[config.mk]
export PLATFORM = asap7
export DESIGN_NAME = btn_debounce
export DESIGN_NICKNAME = d
export VERILOG_FILES = /design/src/rtl/btn_pkg.sv /design/src/rtl/btn_debounce_ch.sv /design/src/rtl/btn_debounce.sv
export SDC_FILE = /design/constraint.sdc
export NUM_CORES = 1
export LEC_CHECK = 0
export ABC_AREA = 1
export BUFFER_PORTS_ARGS = -buffer_cell BUFx2_ASAP7_75t_R
export CAP_MARGIN = 20
export CORE_MARGIN = 2
export CORE_UTILIZATION = 60
export CORNER = BC
export DETAILED_ROUTE_END_ITERATION = 6
export GPL_TIMING_DRIVEN = 0
export PLACE_DENSITY = 0.8
export SLEW_MARGIN = 20
export SYNTH_ARGS = -nofsm -noshare
export SYNTH_HDL_FRONTEND = slang
export SYNTH_SLANG_ARGS = --single-unit
[constraint.sdc]
# times in ps, capacitances in fF
create_clock -name clock -period 250 [get_ports clock]
set_input_delay 37.5 -clock clock [delete_from_list [all_inputs] [get_ports clock]]
set_output_delay 37.5 -clock clock [all_outputs]
set_load 1 [all_outputs]
[src/rtl/btn_pkg.sv]
// Shared definitions for the push-button conditioning slice: FSM encoding and
// debounce length defaults for synthesis and for simulation benches.
package btn_pkg;

  localparam logic [1:0] IDLE_LOW  = 2'b00;
  localparam logic [1:0] WAIT_HIGH = 2'b01;
  localparam logic [1:0] IDLE_HIGH = 2'b10;
  localparam logic [1:0] WAIT_LOW  = 2'b11;

  typedef enum logic [1:0] {
    S_IDLE_LOW  = IDLE_LOW,
    S_WAIT_HIGH = WAIT_HIGH,
    S_IDLE_HIGH = IDLE_HIGH,
    S_WAIT_LOW  = WAIT_LOW
  } btn_state_e;

  localparam int NB_DBC_DEF     = 20;
  // 10 ms at 100 MHz
  localparam int DBC_CYCLES_SYN = 1000000;
  localparam int SIM_DBC_CYCLES = 4;

endpackage

[src/rtl/btn_debounce_ch.sv]
// One button channel: 2-flop synchroniser, qualify FSM with hold counter, and
// registered level / rise / fall / busy outputs.
module btn_debounce_ch
  import btn_pkg::*;
#(
  parameter int NB_DBC     = NB_DBC_DEF,
  parameter int DBC_CYCLES = DBC_CYCLES_SYN
) (
  input  logic clock,
  input  logic reset,
  input  logic i_btn,
  output logic o_level,
  output logic o_rise,
  output logic o_fall,
  output logic o_busy
);

  if ((DBC_CYCLES < 2) || (longint'(DBC_CYCLES) > ((64'sd1 <<< NB_DBC) - 64'sd1))) begin : g_bad_cfg
    $error("btn_debounce_ch: DBC_CYCLES=%0d does not fit NB_DBC=%0d", DBC_CYCLES, NB_DBC);
  end

  localparam logic [NB_DBC-1:0] CNT_LAST = NB_DBC'(DBC_CYCLES - 1);
  localparam logic [NB_DBC-1:0] CNT_ONE  = NB_DBC'(1);

  logic              sync1_q, sync2_q;
  btn_state_e        state_q, state_d;
  logic [NB_DBC-1:0] cnt_q, cnt_d;
  logic              level_q, level_d;
  logic              rise_q, rise_d;
  logic              fall_q, fall_d;
  logic              busy_q, busy_d;

  always_comb begin
    state_d = state_q;
    cnt_d   = cnt_q;
    level_d = level_q;
    rise_d  = 1'b0;
    fall_d  = 1'b0;
    case (state_q)
      S_IDLE_LOW: begin
        level_d = 1'b0;
        if (sync2_q) begin
          state_d = S_WAIT_HIGH;
          cnt_d   = CNT_ONE;
        end else begin
          cnt_d = '0;
        end
      end
      S_WAIT_HIGH: begin
        // any reversal drops all accumulated credit
        if (!sync2_q) begin
          state_d = S_IDLE_LOW;
          cnt_d   = '0;
        end else if (cnt_q == CNT_LAST) begin
          state_d = S_IDLE_HIGH;
          level_d = 1'b1;
          rise_d  = 1'b1;
          cnt_d   = '0;
        end else begin
          cnt_d = cnt_q + CNT_ONE;
        end
      end
      S_IDLE_HIGH: begin
        level_d = 1'b1;
        if (!sync2_q) begin
          state_d = S_WAIT_LOW;
          cnt_d   = CNT_ONE;
        end else begin
          cnt_d = '0;
        end
      end
      S_WAIT_LOW: begin
        if (sync2_q) begin
          state_d = S_IDLE_HIGH;
          cnt_d   = '0;
        end else if (cnt_q == CNT_LAST) begin
          state_d = S_IDLE_LOW;
          level_d = 1'b0;
          fall_d  = 1'b1;
          cnt_d   = '0;
        end else begin
          cnt_d = cnt_q + CNT_ONE;
        end
      end
      default: begin
        state_d = S_IDLE_LOW;
        cnt_d   = '0;
        level_d = 1'b0;
      end
    endcase
    busy_d = (state_d == S_WAIT_HIGH) || (state_d == S_WAIT_LOW);
  end

  always_ff @(posedge clock) begin
    if (reset) begin
      sync1_q <= 1'b0;
      sync2_q <= 1'b0;
      state_q <= S_IDLE_LOW;
      cnt_q   <= '0;
      level_q <= 1'b0;
      rise_q  <= 1'b0;
      fall_q  <= 1'b0;
      busy_q  <= 1'b0;
    end else begin
      sync1_q <= i_btn;
      sync2_q <= sync1_q;
      state_q <= state_d;
      cnt_q   <= cnt_d;
      level_q <= level_d;
      rise_q  <= rise_d;
      fall_q  <= fall_d;
      busy_q  <= busy_d;
    end
  end

  assign o_level = level_q;
  assign o_rise  = rise_q;
  assign o_fall  = fall_q;
  assign o_busy  = busy_q;

endmodule

[src/rtl/btn_debounce.sv]
// Debounces NB_BTN independent raw push-buttons into clean levels plus
// single-cycle rise/fall pulses; all outputs are registered.
module btn_debounce
  import btn_pkg::*;
#(
  parameter int NB_BTN     = 4,
  parameter int NB_DBC     = NB_DBC_DEF,
  parameter int DBC_CYCLES = DBC_CYCLES_SYN
) (
  input  logic              clock,
  input  logic              reset,
  input  logic [NB_BTN-1:0] i_btn,
  output logic [NB_BTN-1:0] o_btn_level,
  output logic [NB_BTN-1:0] o_btn_rise,
  output logic [NB_BTN-1:0] o_btn_fall,
  output logic [NB_BTN-1:0] o_busy
);

  for (genvar gi = 0; gi < NB_BTN; gi++) begin : g_ch
    btn_debounce_ch #(
      .NB_DBC     (NB_DBC),
      .DBC_CYCLES (DBC_CYCLES)
    ) u_ch (
      .clock   (clock),
      .reset   (reset),
      .i_btn   (i_btn[gi]),
      .o_level (o_btn_level[gi]),
      .o_rise  (o_btn_rise[gi]),
      .o_fall  (o_btn_fall[gi]),
      .o_busy  (o_busy[gi])
    );
  end

endmodule

==> results of run 1 <==
## power groups by stage
stage	combinational, W	sequential, W	clock [W]
2_1_floorplan	0.0000212	0.000679	0
3_3_place_gp	0.0000257	0.000679	0
3_5_place_dp	0.0000259	0.000679	0
4_1_cts	0.0000274	0.000652	0.000549
5_1_grt	0.0000286	0.000653	0.000567
6_report	0.0000272	0.000652	0.000543
## synthesized netlist by cell type, types with 5 or more instances
cell type	number
NOR2x1	115
DFFHQNx1	108
INVx1	92
NAND2x1	79
AOI21x1	30
AND3x1	27
AND2x2	23
BUFx2	22
OAI21x1	22
XOR2x2	20
NAND3x1	16
NOR3x1	16
NOR2x2	13
AND4x1	12
XNOR2x2	12
OR4x1	10
AOI211x1	9
NAND2x2	9
AO21x1	8
OR2x2	8
BUFx3	7
OA21x2	7
AND4x2	5
## routing by layer
layer  global-route usage (%)  vias up  wire length [um]
M7                          0        -                 0
M6                          0        0                 0
M5                       1.25        0                19
M4                       2.10       13                78
M3                       11.8      150               602
M2                       13.8     2775               529
M1                          -     2196                 -
## flip-flops by register name, summed over array words and instances, names as in the netlist
signal and count:
g_ch.u_ch.o_busy 2, g_ch.u_ch.state_q 6, g_ch.u_ch.o_fall 4, g_ch.u_ch.cnt_q 80, g_ch.u_ch.sync1_q 4, g_ch.u_ch.o_level 4
g_ch.u_ch.o_rise 4, g_ch.u_ch.sync2_q 4
## tightest hold or removal path, cell delays in order
cell	delay [ps]
BUFx2	10
BUFx2	12
AND2x2	12
## cell usage in the layout (no fill, tap or decap), types with 8 or more instances in the layout
master | synthesis | layout
AOI21x1 | 30 | 30
OAI21x1 | 22 | 22
INVx1 | 92 | 92
BUFx2 | 22 | 46
AOI211x1 | 9 | 9
NAND2x1 | 79 | 79
NAND3x1 | 16 | 16
NOR2x2 | 13 | 13
OR2x2 | 8 | 8
AO21x1 | 8 | 8
XOR2x2 | 20 | 20
AND2x2 | 23 | 23
BUFx4 | 0 | 9
NAND2x2 | 9 | 9
XNOR2x2 | 12 | 12
OR4x1 | 10 | 10
AND3x1 | 27 | 27
AND4x1 | 12 | 12
NOR3x1 | 16 | 16
NOR2x1 | 115 | 115
DFFHQNx1 | 108 | 108
## metrics by stage
| step | area (sq um) | power [W] | setup WS, ps |
|---|---|---|---|
| after floorplan | 86.9 | 0.000700 | 46.0 |
| after global placement | 90.9 | 0.000705 | 32.3 |
| after detailed placement | 90.9 | 0.000705 | 30.0 |
| after CTS | 94.1 | 0.00123 | 28.7 |
| after global routing | 94.1 | 0.00125 | 14.9 |
| final | 94.1 | 0.00122 | 22.1 |
## logic make-up (layout without fill, tap and decap cells)
| kind of cell | Yosys count | count (layout) |
|---|---|---|
| xor gates and xnor gates | 32 | 32 |
| buffers and inverters | 128 | 168 |
| DFF | 108 | 108 |
| and+or+nand+nor | 338 | 338 |
| AOI/OAI and AO/OA | 77 | 77 |
## how the worst max path moves through the flow
stage	to	slack (ps)	startpoint	cells after the start
floorplan	g_ch[2].u_ch.cnt_q[13]	46	g_ch[2].u_ch.cnt_q[0]	9
global placement	g_ch[2].u_ch.cnt_q[17]	32	g_ch[2].u_ch.cnt_q[0]	9
detailed placement	g_ch[2].u_ch.cnt_q[11]	30	g_ch[2].u_ch.cnt_q[0]	7
CTS	g_ch[2].u_ch.cnt_q[17]	29	g_ch[2].u_ch.cnt_q[0]	9
global route	g_ch[2].u_ch.cnt_q[6]	15	g_ch[2].u_ch.cnt_q[0]	9
finish	g_ch[2].u_ch.cnt_q[6]	22	g_ch[2].u_ch.cnt_q[0]	9
## area by class of cell
type	count	area [sq um]
Multi-Input combinational cell	447	48.4
Fill cell	715	44.4
Sequential cell	108	31.5
Inverter	96	4.29
Buffer	32	2.77
Clock buffer	13	2.67
Tap cell	86	2.51
Timing Repair Buffer	24	1.75
Clock inverter	3	0.277
==> qor.yml, run 1 <==
status: "complete, no violations"
p_int_w: 0.000968
post_drt_via_cell_ratio: 6.35
worstSkewPairLatency_ps: 51
regToRegEndpoint: "g_ch[2].u_ch.cnt_q[6]"
worstReg2RegStart: "g_ch[2].u_ch.cnt_q[0]"
cts_resized: 0
p_comb_share_pct: 2.2
seq_area_frac_synth_pct: 36.2
yosys.area.top_type_share_pct: 36.2
nNetsFinal: 724
slowest_stage: "DFFHQNx1"
rrSetupSlack_ps: 22
syn_area_sq_um: 86.9
timing.slew.headroom_pct: 81.3
min_to: "g_ch[1].u_ch.sync1_q"
swShare_pct: 20.8
synth_largest_area_cell: "DFFHQNx1"
leakage_nw: 56.4
maxCapViolations: 0
synthFlopType: "DFFHQNx1"
min_period_ps: 228
io_buffers: 20
core-area_sq_um: 139
synth_warnings: 1
drt_pass1_iterations: 2
hold_slack_ps: 7.90
clk_pin_slew_ps: 23
synth_compound_area_share_pct: 10.5
crit_path_frequent_cell: "NAND2x2"
cts_tree: "done"
arrival_ps: 269
cts-hold-fix-buffers: 4
hold_class: "in2reg"
synth-async-reset-ratio_pct: 0
area_delta_synth_final_pct: 8.28
synth_simple_gate_area_share_pct: 39.2
gr-total-overflow: 0
drt-total-wl_um: 1230
cp_top_family: "simple AND/OR/NAND/NOR gates"
synth_comb_area_leader: "simple AND/OR/NAND/NOR gates"
worst_pin_slew_ps: 59.7
power_frac_clock_pct: 44.4
synth_top_cells_by_area: "DFFHQNx1 (36%), NOR2x1 (12%), NAND2x1 (7.9%)"
hold_depth: 3
clock-root-buffer: "BUFx4"
grt_start_max_net_pins: 19
dp_hpwl_um: 952
period_share_pct: 91.1
route.vias.total: 5134
avgSynthCellArea_sq_um: 0.127
synth-xor-area-share_pct: 5.90
finalSetupViolCount: 0
grt_pass1_vias: 4881
drtIter0Drc: 89
routedWlPerCell_um: 1.52
setup_tns_ps: 0
rows: 43
start_util_pct: 62.7
hold_start: "i_btn[1]"
place_inst: 789
antenna_left: 0
critPathMaxStageDelay_ps: 57
h-tree-depth: 3
crit_path_max_fanout: 10
start_kind: "flip-flop"
syn-num-nets: 689
r2r_cells: 9
cts.path.max_buffers: 2
die-area_sq_um: 257
place_congestion: 0.510
p_switching_w: 0.000254
grt_pass1_wl_um: 2120
ys_types: 32
critPathRequiredTime_ps: 291
vdd_drop_max_v: 0.00800
die_x_um: 16.0
netlist_instances: 683
skew_ps: 3.75
cts-buffers-inserted: 9
antenna_cells: 0
finalHoldViolCount: 0
instances_no_fill: 809
drive_above_1_share_pct: 24.5
grt_use_total_pct: 5.98
utilization_pct: 67.9
fmax_mhz: 4390
crit_chain: "NOR2x2, NAND2x2, NOR2x2, NAND2x2, INVx2, NAND2x2, NAND2x2, BUFx12f, AOI21x1"
postCtsSetupRepairBufs: 0
rsz0062_at_grt: "no"
powerDensity_mw_per_mm2: 13000
slew_viol_final: 0
pin_count: 22
power_frac_seq_pct: 53.4
ys_ff_latch: 108
fp.dieH_um: 16.0
drc_errors: 0
synth_fa_ha_area_share_pct: 0
endpoint_kind: "flip-flop"
crit_type: "reg2reg"
worst-path-buf-inv: 2
cts_sinks: 108
No activity file was read; power rests on OpenSTA's default activity.
==> inputs of run 2 (changes only) <==
Settings changed: PLACE_DENSITY 0.8 to unset, PLACE_DENSITY_LB_ADDON set to 0.15, REMOVE_ABC_BUFFERS set to 1, SKIP_LAST_GASP set to 1.
==> run 2 against run 1 <==
  * First-iteration DRC count is 16% lower
  * Total power is 16% lower
  * Global-route usage is 0.12 points lower
  * Sequential cell count stayed put
  * Utilization is 2.9 points lower
  * Count of clock-buffer cells in the layout is 1 higher
  * Fmax is 2.5% lower
  * Die area stayed put
  * Clock skew is 0.51 ps lower
  * Critical endpoint is now g_ch[2].u_ch.cnt_q[15]
==> qor.yml, run 2 (synthesis results as in run 1) <==
cts.path.max_buffers: 2  # unchanged
status: "complete, no violations"
finalSetupViolCount: 0  # unchanged
die_x_um: 16.0  # unchanged
grt_use_total_pct: 5.86  # -0.12 points
place_congestion: 0.523  # +2.5%
hold_class: "in2reg"
h-tree-depth: 3  # unchanged
final-seq-area_sq_um: 31.5  # unchanged
layout_commonest_cell: "NOR2x1"
largest_reg_flops: 80  # unchanged
routedWlPerCell_um: 1.52  # +0.14%
antenna_cells: 0  # unchanged
fmax_mhz: 4280  # -2.5%
grt_start_max_net_pins: 20  # +1
min_period_ps: 234  # +5.86 ps
rrSetupSlack_ps: 16  # -6 ps
cts_tree: "done"
final_cell_mix: "NOR2x1 (115), DFFHQNx1 (108), INVx1 (92), NAND2x1 (79), AOI21x1 (30)"
worstSkewPairLatency_ps: 50  # about the same
cts_resized: 0  # unchanged
num-fill-cells: 740  # +3.5%
place_inst: 758  # -3.9%
rows: 43  # unchanged
io_buffers: 21  # +5.0%
largest_register: "g_ch.u_ch.cnt_q"
clock-root-buffer: "BUFx4"
skew_ps: 3.24  # -0.510 ps
post_dp_cell_area_sq_um: 88.2  # -3.0%
pin_count: 22  # unchanged
finish.instance_area_sq_um: 90.1  # -4.3%
maxCapViolations: 0  # unchanged
drc_errors: 0  # unchanged
cts-buffers-inserted: 9  # unchanged
hold_slack_ps: 8.35  # +0.452 ps
slew_viol_final: 0  # unchanged
grt_pass1_wl_um: 2060  # -3.0%
route.vias.total: 4917  # -4.2%
dp_hpwl_um: 905  # -4.9%
antenna_left: 0  # unchanged
fin_ws_ps: 16.3  # -5.86 ps
dp_slack_ps: -6.22  # -36.2 ps
multi_input_area_sq_um: 48.4  # unchanged
period_share_pct: 93.5  # +2.3 points
die-area_sq_um: 257  # unchanged
core-area_sq_um: 139  # unchanged
biggestRegsByFlops: "g_ch.u_ch.cnt_q: 80 flops, g_ch.u_ch.state_q: 6 flops"
endpoint_kind: "flip-flop"
drt-total-wl_um: 1180  # -3.8%
fp.dieH_um: 16.0  # unchanged
grt_pass1_vias: 4790  # -1.9%
drt_pass1_iterations: 3  # +1
area_delta_synth_final_pct: 3.59
nNetsFinal: 693  # -4.3%
worst_pin_slew_ps: 110  # +50.7 ps
cts_sinks: 108  # unchanged
rsz0062_at_grt: "no"
vdd_drop_max_v: 0.00484  # -39%
start_util_pct: 62.7  # unchanged
gr-total-overflow: 0  # unchanged
finalHoldViolCount: 0  # unchanged
arrival_ps: 271  # +2 ps
instances_no_fill: 777  # -4.0%
start_kind: "flip-flop"
powerDensity_mw_per_mm2: 11400  # -12%
drtIter0Drc: 75  # -16%
crit_path_max_fanout: 14  # +4
critPathRequiredTime_ps: 287  # -4 ps
crit_type: "reg2reg"
leakage_nw: 51.1  # -9.4%
post_drt_via_cell_ratio: 6.33  # -0.28%
drive_above_1_share_pct: 21.0  # -3.5 points
timing.slew.headroom_pct: 65.5  # -16 points
clk_pin_slew_ps: 23  # about the same
## run 2: cell types whose count changed in the layout (fill, tap and decap cells not counted)
cell and change:
BUFx12 +1, BUFx12f -1, BUFx2 -18, BUFx24 -4, BUFx3 -7, BUFx4f +1
BUFx6f -2, INVx5 -2
## run 2: stage by stage
step | total power [W] | TNS, ps | util, %
final | 0.00102 | 0 | 65.0
after global routing | 0.00105 | 0 | 65.0
after CTS | 0.00103 | 0 | 65.0
after detailed placement | 0.000703 | -40.6 | 63.7
after global placement | 0.000702 | -13.3 | 63.7
after floorplan | 0.000696 | 0 | -
## run 2: worst paths after layout
kind	start	to	depth (start not counted)
worst max-delay path	g_ch[2].u_ch.cnt_q[0]	g_ch[2].u_ch.cnt_q[15]	8
worst min-delay path	i_btn[1]	g_ch[1].u_ch.sync1_q	3
worst max register to register	g_ch[2].u_ch.cnt_q[0]	g_ch[2].u_ch.cnt_q[15]	8
worst min register to register	g_ch[1].u_ch.sync1_q	g_ch[1].u_ch.sync2_q	1
## run 2: report_power, final
| group | switching [W] | leakage (nW) | internal, W |
|---|---|---|---|
| combinational | 0.0000145 | 32.2 | 0.00000900 |
| sequential | 0.00000436 | 17.8 | 0.000649 |
| clock | 0.000206 | 1.18 | 0.000140 |
| total | 0.000225 | 51.1 | 0.000799 |
## run 2: routing by layer
layer / GRT usage [%] / wire length [um]
M2: 12.9 / 501
M3: 12.0 / 602
M4: 2.38 / 65
M5: 1.03 / 13
M6: 0 / 0
M7: 0 / 0
## run 2: timing repair
action | in CTS | in global routing
endpoints found under the hold margin | 4 | 0
hold buffers | 4 | 0
setup buffers | 0 | 0
## run 2: cell type report
type	count	share of cell area, %
multi-input combinational	447	53.7
sequential	108	35.0
inverter	96	4.76
tap	86	2.78
timing repair buffer	25	2.02
clock buffer	14	1.65
clock inverter	1	0.0809
## run 2: worst max-delay path, stage by stage, from the launching register on
cell      delay [ps]
DFFHQNx1          57
NOR2x2            18
NAND2x2           20
NOR2x2            13
NAND2x2           15
INVx2             11
NAND2x2           19
NAND2x2           35
AOI211x1          21
==> inputs of run 3 (changes only) <==
Settings changed: CORE_MARGIN 2 to unset.
==> run 3 against run 2 <==
  * Non-clock buffer count unchanged
  * Sequential cell count did not move
  * Critical endpoint is now g_ch[2].u_ch.cnt_q[17]
  * Via count grew 1.2%
  * Routed wire length is 0.42% higher
  * Worst hold slack got worse by 0.19 ps
  * First-iteration DRC count rose by 52%
  * Utilization fell by 1.7 points
==> qor.yml, run 3 (synthesis results as in run 1) <==
final_cell_mix: "NOR2x1 (115), DFFHQNx1 (108), INVx1 (92), NAND2x1 (79), AOI21x1 (30)"
cts-buffers-inserted: 9  # unchanged
finalHoldViolCount: 0  # unchanged
crit_path_max_fanout: 14  # unchanged
antenna_left: 0  # unchanged
arrival_ps: 268  # -3 ps
hold_start: "i_btn[2]"
io_buffers: 21  # unchanged
start_util_pct: 61.0  # -1.7 points
clk_pin_slew_ps: 23  # about the same
cts.path.max_buffers: 2  # unchanged
grt_use_total_pct: 7.91  # +2.1 points
pin_count: 22  # unchanged
worst-path-buf-inv: 1  # unchanged
worstReg2RegStart: "g_ch[2].u_ch.cnt_q[0]"
regToRegEndpoint: "g_ch[2].u_ch.cnt_q[17]"
core-area_sq_um: 142  # +2.8%
rsz0062_at_grt: "no"
period_share_pct: 92.0  # -1.5 points
antenna_cells: 0  # unchanged
grt_pass1_wl_um: 2080  # +1.4%
gr-total-overflow: 0  # unchanged
worst_pin_slew_ps: 115  # +4.67 ps
utilization_pct: 63.3  # -1.7 points
start_kind: "flip-flop"
h-tree-depth: 3  # unchanged
timing.slew.headroom_pct: 64.1  # -1.5 points
endpoint_kind: "flip-flop"
rows: 44  # +2.3%
crit_type: "reg2reg"
dp_slack_ps: -1.12  # +5.09 ps
slew_viol_final: 0  # unchanged
num-fill-cells: 748  # +1.1%
die_x_um: 14.0  # -12%
vdd_drop_max_v: 0.00311  # -36%
nNetsFinal: 693  # unchanged
drive_above_1_share_pct: 21.1  # +0.11 points
critPathRequiredTime_ps: 288  # about the same
skew_ps: 4.13  # +0.893 ps
maxCapViolations: 0  # unchanged
dp_hpwl_um: 907  # +0.23%
route.vias.total: 4978  # +1.2%
critPathMaxStageDelay_ps: 56  # about the same
final-seq-area_sq_um: 31.5  # unchanged
fin_ws_ps: 19.9  # +3.63 ps
leakage_nw: 51.1  # -0.11%
cp_top_family: "simple AND/OR/NAND/NOR gates"
crit_chain: "NOR2x2, NAND2x2, NOR2x2, NAND2x2, INVx2, NAND2x2, NAND2x2, AOI21x1"
fp.dieH_um: 14.0  # -12%
drt_pass1_iterations: 3  # unchanged
slowest_stage: "DFFHQNx1"
finish.instance_area_sq_um: 90.1  # about the same
cts_sinks: 108  # unchanged
rrSetupSlack_ps: 20  # +4 ps
hold_class: "in2reg"
multi_input_area_sq_um: 48.4  # unchanged
finalSetupViolCount: 0  # unchanged
min_period_ps: 230  # -3.63 ps
worstSkewPairLatency_ps: 51  # about the same
powerDensity_mw_per_mm2: 11300  # -0.88%
largest_register: "g_ch.u_ch.cnt_q"
die-area_sq_um: 197  # -23%
drt-total-wl_um: 1190  # +0.42%
min_to: "g_ch[2].u_ch.sync1_q"
area_delta_synth_final_pct: 3.64  # about the same
crit_path_frequent_cell: "NAND2x2"
place_congestion: 0.511  # -2.3%
grt_start_max_net_pins: 20  # unchanged
layout_commonest_cell: "NOR2x1"
status: "complete, no violations"
routedWlPerCell_um: 1.52  # about the same
r2r_cells: 8  # unchanged
drc_errors: 0  # unchanged
grt_pass1_vias: 4901  # +2.3%
fmax_mhz: 4350  # +1.6%
biggestRegsByFlops: "g_ch.u_ch.cnt_q: 80 flops, g_ch.u_ch.state_q: 6 flops"
clock-root-buffer: "BUFx4"
hold_depth: 3  # unchanged
largest_reg_flops: 80  # unchanged
cts_tree: "done"
post_drt_via_cell_ratio: 6.38  # +0.85%
drtIter0Drc: 114  # +52%
hold_slack_ps: 8.16  # -0.191 ps
post_dp_cell_area_sq_um: 88.3  # about the same
-- run 3: changes by cell type in the layout (fill, tap and decap cells not counted) --
cell / change
BUFx12: -1
BUFx2: -1
BUFx4f: +1
INVx3: +1
INVx5: +1
-- run 3: report_power, final --
group	leakage [nW]	internal, W	switching [W]
Combinational	32.2	0.00000900	0.0000143
Clock	1.13	0.000124	0.000215
Sequential	17.8	0.000649	0.00000435
Total	51.1	0.000782	0.000233
-- run 3: worst max-delay path by stage --
stage                     slack [ps]             startpoint                endpoint  cells past startpoint
final                             20  g_ch[2].u_ch.cnt_q[0]  g_ch[2].u_ch.cnt_q[17]                      8
after global routing              10  g_ch[2].u_ch.cnt_q[0]  g_ch[2].u_ch.cnt_q[15]                      8
after CTS                         21  g_ch[2].u_ch.cnt_q[0]  g_ch[2].u_ch.cnt_q[15]                      8
after detailed placement          -1                  reset  g_ch[3].u_ch.cnt_q[12]                      6
after global placement           0.6                  reset  g_ch[3].u_ch.cnt_q[12]                      6
after floorplan                   45  g_ch[2].u_ch.cnt_q[0]  g_ch[2].u_ch.cnt_q[11]                      7
-- run 3: through the flow --
step	TNS, ps	instances	total power, W
after global placement	0	760	0.000702
after floorplan	0	651	0.000696
after global routing	0	780	0.00104
final	0	780	0.00102
after detailed placement	-2.49	760	0.000703
after CTS	0	780	0.00102
-- run 3: final cells by class --
type / count / share of cell area [%]
tap: 88 / 2.85
clock buffer: 13 / 1.44
sequential: 108 / 35.0
multi-input combinational: 447 / 53.7
clock inverter: 3 / 0.275
inverter: 96 / 4.76
timing repair buffer: 25 / 2.02
-- run 3: what timing repair did --
action                    CTS  global route
hold endpoints to repair    4             0
hold buffers                4             0
gates resized for setup     0             0
setup buffers               0             0
-- run 3: per-layer routing --
| metal | vias to the layer above | wire length (um) | track usage [%] |
|---|---|---|---|
| M7 | - | 0 | 0 |
| M6 | 0 | 0 | 0 |
| M5 | 0 | 21 | 2.29 |
| M4 | 24 | 59 | 1.89 |
| M3 | 120 | 608 | 16.1 |
| M2 | 2700 | 497 | 18.1 |
| M1 | 2134 | - | - |
-- run 3: worst min-delay path, delay by kind of cell --
family / cells / cell delay [ps]
buffers and inverters: 2 / 22
and+or+nand+nor: 1 / 12
